$ cat src/rtl/rtc_prescaler.sv
// rtc_prescaler: programmable tick prescaler for the RTC counter stage.
// Divides clk_i by a handshaked divisor and emits one single-cycle tick_o per
// period. Optional build macro RTC_PRESCALER_CLAMP_EN: when defined, divisors
// 0 and 1 are clamped to 2; otherwise they are acknowledged and discarded.
module rtc_prescaler #(
    parameter int unsigned DIV_WIDTH = 20
) (
    input  logic                 clk_i,
    input  logic                 rst_i,
    input  logic                 en_i,
    input  logic [DIV_WIDTH-1:0] div_i,
    input  logic                 div_valid_i,
    output logic                 div_ready_o,
    output logic                 div_done_o,
    output logic                 tick_o,
    output logic [DIV_WIDTH-1:0] div_cnt_o
);

    typedef enum logic [1:0] {
        IDLE = 2'd0,
        LOAD = 2'd1,
        RUN  = 2'd2
    } state_e;

    localparam logic [DIV_WIDTH-1:0] ONE = DIV_WIDTH'(1);
    localparam logic [DIV_WIDTH-1:0] TWO = DIV_WIDTH'(2);

    state_e               state_q;
    logic [DIV_WIDTH-1:0] div_q;
    logic [DIV_WIDTH-1:0] cnt_q;
    logic                 tick_q;
    logic                 done_q;

    logic                 accept;
    logic                 div_ok;
    logic [DIV_WIDTH-1:0] div_eff;

    // Ready depends on state only: a divisor is taken in IDLE and RUN.
    assign div_ready_o = (state_q != LOAD);
    assign accept      = div_valid_i && div_ready_o;

    // Divisor legality: too-small divisors are either clamped or dropped.
    always_comb begin
        div_eff = div_i;
        div_ok  = 1'b1;
`ifdef RTC_PRESCALER_CLAMP_EN
        if (div_i < TWO) begin
            div_eff = TWO;
        end
`else
        if (div_i < TWO) begin
            div_ok = 1'b0;
        end
`endif
    end

    // Prescaler FSM with down-counter and registered tick/done.
    always_ff @(posedge clk_i) begin
        if (rst_i) begin
            state_q <= IDLE;
            div_q   <= '0;
            cnt_q   <= '0;
            tick_q  <= 1'b0;
            done_q  <= 1'b0;
        end else if (accept && div_ok) begin
            // New divisor aborts any running period without a tick.
            state_q <= LOAD;
            div_q   <= div_eff;
            cnt_q   <= '0;
            tick_q  <= 1'b0;
            done_q  <= 1'b0;
        end else begin
            case (state_q)
                LOAD: begin
                    state_q <= RUN;
                    cnt_q   <= div_q - ONE;
                    done_q  <= 1'b1;
                    tick_q  <= 1'b0;
                end
                RUN: begin
                    if (en_i && (cnt_q == '0)) begin
                        tick_q <= 1'b1;
                        cnt_q  <= div_q - ONE;
                    end else if (en_i) begin
                        tick_q <= 1'b0;
                        cnt_q  <= cnt_q - ONE;
                    end else begin
                        tick_q <= 1'b0;
                    end
                end
                default: begin
                    tick_q <= 1'b0;
                end
            endcase
        end
    end

    assign tick_o     = tick_q;
    assign div_done_o = done_q;
    assign div_cnt_o  = cnt_q;

endmodule

$ cat config.mk
export PLATFORM = ihp-sg13g2
export DESIGN_NAME = rtc_prescaler
export DESIGN_NICKNAME = d
export VERILOG_FILES = /design/src/rtl/rtc_prescaler.sv
export SDC_FILE = /design/constraint.sdc
export NUM_CORES = 1
export LEC_CHECK = 0
export BUFFER_PORTS_ARGS = -buffer_cell sg13g2_buf_2
export CORE_MARGIN = 35
export CORE_UTILIZATION = 40
export DETAILED_ROUTE_END_ITERATION = 12
export SYNTH_ARGS = -nofsm -noshare
export SYNTH_HDL_FRONTEND = slang
export SYNTH_SLANG_ARGS = --single-unit
$ cat constraint.sdc
create_clock -name clk_i -period 2.6 [get_ports clk_i]
set_input_delay 0.26 -clock clk_i [delete_from_list [all_inputs] [get_ports clk_i]]
set_output_delay 0.26 -clock clk_i [all_outputs]
set_load 0.005 [all_outputs]
* After elaboration in Yosys (flattened, before gate mapping)
Index checks and enable logic that the tools add are counted.
W data, S select, Z words.
** Operators by class
- Magnitude comparators :: 1
- Bitwise operators :: 1
- Reduce and logical (&&, ||, !) cells :: 9
- Add/subtract/negate cells :: 2
- Equality and inequality tests :: 4
- Mux-type cells :: 7
** Operator list (number)
- $mux W20 :: 2
- $pmux W20 S2 :: 1
- $sub A20 B1 Y20 const B :: 2
- $logic_not A20 Y1 :: 1
- $lt A20 B2 Y1 const B :: 1
- $mux W1 :: 4
- $reduce_bool A2 Y1 :: 2
- $logic_and A1 B1 Y1 :: 3
- $ne A3 B3 Y1 const B :: 1
- $reduce_or A3 Y1 :: 1
- $eq A2 B1 Y1 const B :: 1
- $eq A2 B2 Y1 const B :: 1
- $ne A2 B1 Y1 const B :: 1
- $reduce_and A2 Y1 :: 1
- $reduce_or A2 Y1 :: 1
- $not A1 Y1 :: 1
** Storage, ports and cells
- Bits in registers :: 43
- Bits of input ports :: 24
- Word-level logic and storage cells :: 29

* Longest topological paths before layout
Gate-level depths: netlist of run 1.
- Word-level depth :: 4
- Depth in mapped cells :: 9
- Depth with buffers taken out :: 8

* Least setup slack after synthesis of run 1
OpenSTA, ideal clock, no wires.
- Path kind :: register to register
- From :: reg cnt_q[0] (netlist: div_cnt_o[0])
- To :: reg cnt_q[17] (netlist: div_cnt_o[17])
- Cell stages (with the launch flop) :: 8
- Period minus slack after synthesis :: 1.328 ns
- Setup slack :: 1.272 ns
- Buffers on the path :: 1
- Library setup time :: 0.120 ns
- Arrival time :: 1.208 ns
- Cell sequence :: dfrbpq_1 nor4_2 nand4_1 buf_4 or3_2 mux2_2 nand2b_1 and4_1
** On the way
- Word-level cells in the longest chain between the ends :: 4
** RTL lines
- start: declaration :: RTL line 30 : logic [DIV_WIDTH-1:0] cnt_q;
- start signal: assignment :: RTL line 76 : cnt_q <= div_q - ONE;
- start signal: assignment :: RTL line 83 : cnt_q <= div_q - ONE;
- start signal: assignment :: RTL line 86 : cnt_q <= cnt_q - ONE;
- $sub A20 B1 Y20 / $logic_not A20 Y1 (equally long branches) :: RTL line 86, 81
- $mux W20 / $logic_and A1 B1 Y1 (equally long branches) :: RTL line 84, 81
- $mux W20 / $ne A3 B3 Y1 (equally long branches)
- $pmux W20 S2 / $reduce_and A2 Y1 (equally long branches)
Parallel ways exist; a longest one is shown, timed or not. The select of a mux whose other input is x is not followed.
A chain may end at the register's enable or synchronous reset.

* Worst setup path after layout of run 1
- From :: reg state_q[0]
- To :: reg cnt_q[19] (netlist: div_cnt_o[19])
** On the way
- Word-level cells in the longest chain between the ends :: 4
** RTL lines
- start: declaration :: RTL line 28 : state_e state_q;
- start signal: assignment :: RTL line 60 : state_q <= IDLE;
- start signal: assignment :: RTL line 67 : state_q <= LOAD;
- start signal: assignment :: RTL line 75 : state_q <= RUN;
- parallel branches: the longest is 4 deep, another holds $ne A3 B3 Y1
Several ways; the timed one is not identified.

==> run metrics, run 1 <==
Worst Path Required=approximately 2.7 ns; row cnt=28; H-tree Lvls=3; PwrDens=about 280 mW/mm^2; Design Area, Final=0.00568 mm^2; Worst setup SP type=flop; Syn Inst Count=~300; final WL=10.6 mm; first-pass GRT wire length=16.5 mm; setup_tns=0 ns; RR Startpoint=state_q[0]; Final Cycle Share=0.676; Synth area leaders=dfrbpq_1, mux2_1, nor2b_1; Slew @ Worst Pin=~0.40 ns; WL/cell=26.4 um; placed cell areas=around 0.0055 mm^2; # DRC=0; DRT iter0 DRCs=85; Reg clk slew, reported paths=~0.050 ns; final slew viol count=0; maximum vdd drop=2.06 mV; Clock Skews=0.00440 ns; most frequent cell after synthesis=dfrbpq_1; Synth Register Bits=43; Tot GR Track Use=0.0441; Initial Util=0.419; final std cells w/o fill=400; status=finished, final reports clean; area leader, netlist=dfrbpq_1; number of global-route vias before repair=2510; DP Wirelength=8.57 mm; Clk Latency, worst-skew pair=around 0.23 ns; CTS tree=built; Die X=about 180 um; Synth cell types=36; Inst Count DP=386; # diodes=0; Final nets=around 420; chip height=180 um; largest net degree at the start of global routing=9; hold buffers post-CTS=0; CP max stage cell=dfrbpq_1; sw frac=0.222; Mean Syn Cell Area=roughly 16 um^2; Synth top cells by count=dfrbpq_1, nor2b_1, o21ai_1; Comb pwr share=0.203; Synth Flop Type=dfrbpq_1; # IOs=47; Yosys top cell area share=0.432; max-fanout violation count=0; CP startpoint=state_q[0]; share of cells above drive strength 1=0.168; Final Worst Setup Slack=0.842 ns; Hold Startpoint=div_i[11]; FILL cells=728; gpl congestion=~0.52; CP endpoint=div_cnt_o[19]; n_taps=0; fmax=569 MHz; internal power=1.24 mW; CTS sink cnt=43; Root Buffer=buf_4; RSZ-0062 raised after global routing=no; global route overflow=0; Layout area overhead=16.5%; Die Area=0.0326 mm^2; Core Region=0.0116 mm^2; max_cap viols=0; synth warn=1; final hold vios=0; DR pass1 iterations=4; Port Buffer Count=46; Slew headroom=0.842; post-synthesis sequential area ratio=0.432; FF-to-FF End=div_cnt_o[19]; Worst Hold Class=in2reg; Net Sw Power=0.352 mW; antenna violations before repair=0; Final ANT Viol Nets=0; Post-Syn Area=slightly below 0.005 mm^2; setup violation total in the final timing report=0; via/cell ratio=5.84; Worst setup EP type=flop; dpl ws=between 0.8 and 0.9 ns; reg-to-reg setup timing slack=~0.84 ns; Leak Pwr=387 nW; clock buffer depth=2; Vias=2337; Max Fanout on Critical Path=7; CP Class=reg2reg; worst hold slack=0.213 ns; cts bufs inserted=9; crit path cell chain=inv_1 -> nor2_1 -> inv_1 -> and2_1 -> o21ai_1 -> buf_1 -> nor2b_1 -> o21ai_1 -> a221oi_1; CTS resizes=0; CP max stage delay=0.23 ns; clock share of power=0.181; post-CTS setup buffer count=0; R2R cell count=9; Arr. time, crit path=1.85 ns; Flop pwr share=0.616; fin crit period=1.76 ns
[layer usage]
layer | up-vias | global-route usage | routed length [um] | part of all wire
Metal4 | 0 | 0 | 147 | 0.014
Metal1 | 1254 | - | - | -
Metal5 | - | 0 | 0 | 0
Metal2 | 1056 | 0.0999 | 5210 | 0.49
Metal3 | 27 | 0.0786 | 5220 | 0.49
[registers in the layout, summed over array words and instances (netlist names)]
name	flops
div_cnt_o	20
state_q	1
div_done_o	1
tick_o	1
div_q	20
[layout make-up]
type	instances	area, um^2	area share
Multi-Input combinational cell	228	2510	0.442
Timing Repair Buffer	63	544	0.0958
Clock inverter	5	27.2	0.00479
Tie cell	43	312	0.0549
Inverter	9	49.0	0.00862
Sequential cell	43	2110	0.371
Clock buffer	9	131	0.0230
[worst min-delay path by stage]
stage | endpoint | cells past startpoint
after floorplan | div_cnt_o[8] | 2
after global placement | div_cnt_o[6] | 2
after detailed placement | div_cnt_o[6] | 2
after CTS | div_q[11] | 3
after global routing | div_q[11] | 3
final | div_q[11] | 3
[metrics by stage]
step           power (mW)  utilization
5_1_grt              1.66        0.488
6_report             1.59        0.488
2_1_floorplan        1.23            -
3_3_place_gp         1.31        0.475
3_5_place_dp         1.31        0.475
4_1_cts              1.60        0.488
[worst max-delay path, delay by kind of cell, from the launching register on]
family          cells  cell delay (ns)
buf+inv             3             0.51
compound gates      3             0.36
flops               1             0.23
simple gates        3             0.53
[power by group through the flow]
stage | Clock (mW) | Sequential, mW | Combinational, mW
2_1_floorplan | 0 | 0.980 | 0.253
3_3_place_gp | 0 | 0.989 | 0.316
3_5_place_dp | 0 | 0.990 | 0.319
4_1_cts | 0.300 | 0.978 | 0.321
5_1_grt | 0.323 | 0.983 | 0.358
6_report | 0.287 | 0.978 | 0.322
[logic make-up (layout without fill, tap and decap cells)]
logic type / count (synthesis) / in the layout / synth area share
DFF: 43 / 43 / 0.432
buffers and inverters: 25 / 86 / 0.0513
AOI/OAI and AO/OA: 58 / 58 / 0.120
other: 1 / 43 / 0.00149
and+or+nand+nor: 132 / 132 / 0.265
muxes: 22 / 22 / 0.0822
xor gates and xnor gates: 16 / 16 / 0.0476
[layout by cell type (no fill, tap or decap), drive strengths merged]
cell    synthesis  layout
dfrbpq         43      43
and2            4       4
nor2b          26      26
or2             3       3
or3             4       4
nand2          15      15
a22oi           5       5
nor4           13      13
nand3b          3       3
tiehi           1      43
a21oi          21      21
inv             9      14
nor2           20      20
and4            1       1
nor3           13      13
nand3           6       6
a21o            2       2
nand4           3       3
buf            16      72
xor2            8       8
a221oi          8       8
mux2           22      22
xnor2           8       8
or4            11      11
o21ai          22      22
nand2b         10      10
Note: power is estimated with default switching activity, not from simulation.
==> inputs of run 2 (changes only) <==
==> constraint.sdc (replaced) <==
create_clock -name clk_i -period 1.42 [get_ports clk_i]
set_input_delay 0.142 -clock clk_i [delete_from_list [all_inputs] [get_ports clk_i]]
set_output_delay 0.142 -clock clk_i [all_outputs]
set_load 0.005 [all_outputs]
==> run 2 against run 1 <==
Sequential power rose by 81%. Register-to-register slack lost 0.83 ns. Critical path type unchanged. First-iteration DRC count grew 12%. Clock power rose by 82%. Worst hold slack lost 0.12 ns. Largest cell class unchanged. Fmax up 25%.
==> run metrics, run 2 (synthesis gave the netlist of run 1 again) <==
FILL cells=692 (was 728); cts bufs inserted=9 (unchanged); CP startpoint=div_cnt_o[1] (was state_q[0]); placed cell areas=0.00582 mm^2 (was 0.00552 mm^2); share of cells above drive strength 1=0.205 (was 0.168); Vias=2531 (was 2337); antenna violations before repair=0 (unchanged); Tot GR Track Use=0.0450 (was 0.0441); # IOs=47 (unchanged); commonest non-fill, non-tap cell in the layout=buf_2 (unchanged); row cnt=28 (unchanged); clock buffer depth=2 (unchanged); final WL=11.1 mm (was 10.6 mm); max-fanout violation count=0 (unchanged); setup violation total in the final timing report=0 (unchanged); gpl congestion=0.515 (was 0.517); Core Region=0.0116 mm^2 (unchanged); commonest non-fill, non-tap cells in the layout=buf_2, buf_1, tiehi (was buf_2, dfrbpq_1, tiehi); Worst setup EP type=flop (unchanged); CP max stage delay=0.20 ns (was 0.23 ns); GRT Max-Usage Layer=Metal2 (unchanged); RSZ-0062 raised after global routing=yes (was no); Metal3 usage=0.0812 (was 0.0786); final core utilization=0.529 (was 0.488); max_cap viols=0 (unchanged); Clock Skews=0.00894 ns (was 0.00440 ns); CP bufs+invs=2 (was 3); n_taps=0 (unchanged); Worst Path Required=1.53 ns (was 2.69 ns); Slew headroom=0.882 (was 0.842); maximum vdd drop=6.97 mV (was 2.06 mV); Design Area, Final=0.00615 mm^2 (was 0.00568 mm^2); # diodes=0 (unchanged); Die Area=0.0326 mm^2 (unchanged); Worst Hold Class=in2reg (unchanged); Root Buffer=buf_4 (unchanged); hold buffers post-CTS=0 (unchanged); Final nets=461 (was 421); Initial Util=0.419 (unchanged); largest net degree at the start of global routing=9 (unchanged); Worst setup SP type=flop (unchanged); CP top delay family=simple AND/OR/NAND/NOR gates (unchanged); fin crit period=1.41 ns (was 1.76 ns); fmax=708 MHz (was 569 MHz); via/cell ratio=5.75 (was 5.84); CTS sink cnt=43 (unchanged); chip height=180 um (unchanged); CP Class=reg2reg (unchanged); Leak Pwr=368 nW (was 387 nW); Global Route Metal4 Usage=0 (unchanged); Clk Latency, worst-skew pair=0.24 ns (was 0.23 ns); DP Wirelength=9.14 mm (was 8.57 mm); Die X=180 um (unchanged); Metal2 Use GR=0.100 (was 0.0999); H-tree Lvls=3 (unchanged); CP max stage cell=dfrbpq_2 (was dfrbpq_1); # DRC=0 (unchanged); first-pass GRT wire length=17.0 mm (was 16.5 mm); status=finished, final reports clean (unchanged); Final ANT Viol Nets=0 (unchanged); RR Startpoint=div_cnt_o[1] (was state_q[0]); Max Fanout on Critical Path=8 (was 7); global route overflow=0 (unchanged); Port Buffer Count=46 (unchanged); final hold vios=0 (unchanged); final slew viol count=0 (unchanged); Final Cycle Share=0.994 (was 0.676); WL/cell=25.2 um (was 26.4 um); Reg clk slew, reported paths=0.05 ns (about the same); Hold Startpoint=div_i[13] (was div_i[11]); DRT iter0 DRCs=95 (was 85); number of global-route vias before repair=2601 (was 2510); Layout area overhead=26.1% (was 16.5%); crit path cell chain=nor4_2 -> nand4_1 -> buf_4 -> o21ai_1 -> buf_8 -> mux2_1 -> a22oi_1 -> nor2_1 (was inv_1 -> nor2_1 -> inv_1 -> and2_1 -> o21ai_1 -> buf_1 -> nor2b_1 -> o21ai_1 -> a221oi_1); DR pass1 iterations=4 (unchanged); Slew @ Worst Pin=0.295 ns (was 0.397 ns); PwrDens=490 mW/mm^2 (was 279 mW/mm^2); CTS tree=built (unchanged); Arr. time, crit path=1.53 ns (was 1.85 ns)
==> run 2: layout make-up <==
cell class | instances | area, um^2 | area share
clock buffers | 9 | 131 | 0.0212
clock inverters | 5 | 27.2 | 0.00443
inverters | 9 | 50.8 | 0.00826
multi-input cells | 228 | 2570 | 0.418
flip-flops and latches | 43 | 2110 | 0.343
tie cells | 43 | 312 | 0.0508
repair buffers | 103 | 951 | 0.155
==> run 2: per-stage QoR <==
stage / setup slack, ns / power [mW] / TNS, ns / hold slack (ns) / instances
finish: 0.00786 / 3.01 / 0 / 0.0970 / 440
global route: -0.0727 / 3.14 / -0.401 / 0.0807 / 440
CTS: 0.000764 / 2.96 / 0 / 0.0903 / 433
detailed placement: -0.0760 / 2.45 / -0.955 / 0.327 / 419
global placement: -0.00337 / 2.44 / -0.0146 / 0.328 / 419
floorplan: 0.0919 / 2.26 / 0 / 0.248 / 339
==> run 2: where the power goes <==
group	internal [mW]	switching [mW]
clock network	0.243	0.278
registers	1.73	0.0438
logic	0.360	0.354
==> run 2: timing repair <==
item	CTS	global route
setup buffers	0	7
pin swaps	2	12
setup endpoints to repair	12	36
gates resized for setup	2	20
gates cloned	0	0
==> run 2: path summary, 6_finish.rpt <==
path	endpoint	slack, ns	cells past startpoint
min reg2reg	div_cnt_o[6]	0.35	2
min	div_q[13]	0.1	3
max reg2reg	div_cnt_o[7]	0.008	8
max	div_cnt_o[7]	0.008	8
==> run 2: per-layer routing <==
layer / vias up / wire (um)
Metal2: 1126 / 5360
Metal5: - / 4
Metal1: 1338 / -
Metal3: 65 / 5450
Metal4: 2 / 287
==> run 2: worst reg2reg max path, stage by stage, from the launching register on <==
cell and delay (ns):
dfrbpq_2 0.20, nor4_2 0.18, nand4_1 0.15, buf_4 0.12, o21ai_1 0.19, buf_8 0.15, mux2_1 0.16, a22oi_1 0.09
nor2_1 0.06
==> inputs of run 3 (changes only) <==
==> constraint.sdc (replaced) <==
create_clock -name clk_i -period 1.42 [get_ports clk_i]
set_input_delay 0.142 -clock clk_i [delete_from_list [all_inputs] [get_ports clk_i]]
set_output_delay 0.142 -clock clk_i [all_outputs]
set_load 0.1 [all_outputs]
==> run 3 against run 2 <==
Non-clock buffer count down 11. First-iteration DRC count up 15%. Cell area down 0.74%. Largest power group unchanged. Via count down 3.2%. Global-route usage down 0.14 points. Worst hold slack worse by 0.0029 ns. Clock skew up 0.0028 ns. Critical endpoint unchanged.
==> run metrics, run 3 (synthesis gave the netlist of run 1 again) <==
largest net degree at the start of global routing=9 (unchanged); crit path cell chain=or4_2 -> or4_1 -> o21ai_1 -> buf_8 -> mux2_1 -> a22oi_1 -> nor2_1 (was nor4_2 -> nand4_1 -> buf_4 -> o21ai_1 -> buf_8 -> mux2_1 -> a22oi_1 -> nor2_1); Flop pwr share=0.567 (was 0.590); # DRC=0 (unchanged); Initial Util=0.419 (unchanged); setup violation total in the final timing report=0 (unchanged); global route overflow=0 (unchanged); DR pass1 iterations=4 (unchanged); Final Cycle Share=0.966 (was 0.994); cts bufs inserted=9 (unchanged); Arr. time, crit path=1.49 ns (was 1.53 ns); fmax=729 MHz (was 708 MHz); Core Region=0.0116 mm^2 (unchanged); CP top delay family=simple AND/OR/NAND/NOR gates (unchanged); Comb pwr share=0.260 (was 0.237); clock share of power=0.173 (about the same); Worst setup EP type=flop (unchanged); max-fanout violation count=0 (unchanged); status=finished, final reports clean (unchanged); PwrDens=517 mW/mm^2 (was 490 mW/mm^2); commonest non-fill, non-tap cells in the layout=buf_2, tiehi, buf_1 (was buf_2, buf_1, tiehi); Slew headroom=0.883 (was 0.882); Worst setup SP type=flop (unchanged); Layout area overhead=25.1% (was 26.1%); number of global-route vias before repair=2483 (was 2601); CP bufs+invs=1 (was 2); Root Buffer=buf_4 (unchanged); commonest non-fill, non-tap cell in the layout=buf_2 (unchanged); internal power=2.35 mW (was 2.33 mW); WL/cell=25.2 um (about the same); first-pass GRT wire length=16.3 mm (was 17.0 mm); Final nets=450 (was 461); Clk Latency, worst-skew pair=0.24 ns (about the same); final slew viol count=0 (unchanged); chip height=180 um (unchanged); Die X=180 um (unchanged); antenna violations before repair=0 (unchanged); Final Worst Setup Slack=0.0483 ns (was 0.00786 ns); maximum vdd drop=2.92 mV (was 6.97 mV); Worst Path Required=1.53 ns (about the same); DP Wirelength=8.76 mm (was 9.14 mm); CTS tree=built (unchanged); gpl congestion=0.514 (was 0.515); Net Sw Power=0.808 mW (was 0.676 mW); Leak Pwr=369 nW (was 368 nW); FILL cells=706 (was 692); CP Class=reg2reg (unchanged); sw frac=0.256 (was 0.224); CTS sink cnt=43 (unchanged); dpl ws=-0.0658 ns (was -0.0760 ns); Reg clk slew, reported paths=0.04 ns (was 0.05 ns); Final ANT Viol Nets=0 (unchanged); multi-input logic area=0.00256 mm^2 (was 0.00257 mm^2); CP max stage cell=or4_2 (was dfrbpq_2); register area=0.00214 mm^2 (was 0.00211 mm^2); n_taps=0 (unchanged); share of cells above drive strength 1=0.239 (was 0.205); Max Fanout on Critical Path=8 (unchanged); Vias=2449 (was 2531); CP max stage delay=0.28 ns (was 0.20 ns); H-tree Lvls=3 (unchanged); Worst Hold Class=in2reg (unchanged); # IOs=47 (unchanged); Die Area=0.0326 mm^2 (unchanged); # diodes=0 (unchanged); final hold vios=0 (unchanged); row cnt=28 (unchanged); worst hold slack=0.0941 ns (was 0.0970 ns); max_cap viols=0 (unchanged); clock buffer depth=2 (unchanged); fin crit period=1.37 ns (was 1.41 ns); Clock Skews=0.0118 ns (was 0.00894 ns); via/cell ratio=5.68 (was 5.75); Port Buffer Count=46 (unchanged); Slew @ Worst Pin=0.292 ns (was 0.295 ns); DRT iter0 DRCs=109 (was 95); Tot GR Track Use=0.0436 (was 0.0450); RSZ-0062 raised after global routing=yes (unchanged); final WL=10.9 mm (was 11.1 mm)
## run 3: cell types whose count changed in the layout (fill, tap and decap cells not counted), sizes merged
cell	before	now
buf	112	103
## run 3: layout make-up
class / instances / share of cell area
sequential: 43 / 0.350
clock buffer: 11 / 0.0238
clock inverter: 5 / 0.00446
multi-input combinational: 228 / 0.420
tie: 43 / 0.0511
timing repair buffer: 92 / 0.142
inverter: 9 / 0.00832
## run 3: final timing paths
check	startpoint	end	slack (ns)	cells after the start
max	div_cnt_o[13]	div_cnt_o[7]	0.05	7
min	div_i[13]	div_q[13]	0.09	3
max reg2reg	div_cnt_o[13]	div_cnt_o[7]	0.05	7
min reg2reg	div_cnt_o[6]	div_cnt_o[6]	0.33	2
## run 3: power by group through the flow
stage | Combinational (mW) | Sequential [mW] | Clock, mW
finish | 0.822 | 1.79 | 0.545
global route | 0.885 | 1.80 | 0.604
CTS | 0.770 | 1.79 | 0.561
detailed placement | 0.767 | 1.81 | 0
global placement | 0.762 | 1.81 | 0
floorplan | 0.473 | 1.93 | 0
## run 3: metrics by stage
stage | instances | TNS (ns) | utilization | area [um^2] | power, mW
after global routing | 431 | -0.204 | 0.525 | 6100 | 3.29
after detailed placement | 408 | -0.524 | 0.496 | 5770 | 2.58
after floorplan | 339 | 0 | - | 5220 | 2.40
final | 431 | 0 | 0.525 | 6100 | 3.16
after global placement | 408 | -0.200 | 0.496 | 5770 | 2.57
after CTS | 424 | 0 | 0.510 | 5940 | 3.12
## run 3: worst register-to-register path: cells and delay by family, from the launching register on
kind | cells | stage delay (ns)
buf+inv | 1 | 0.13
simple gates | 3 | 0.53
mux | 1 | 0.16
flops | 1 | 0.21
compound gates | 2 | 0.22
## run 3: metal layers
layer / routed length (um) / vias up / track usage
Metal5: 0 / - / 0
Metal4: 249 / 0 / 0
Metal3: 5420 / 48 / 0.0789
Metal2: 5210 / 1083 / 0.0972
Metal1: - / 1318 / -
## run 3: what timing repair did
action                                  4_1_cts  5_1_grt
endpoints found under the setup margin        0       32
hold buffers                                  0        0
gates resized for setup                       0       18
setup buffers                                 0        7
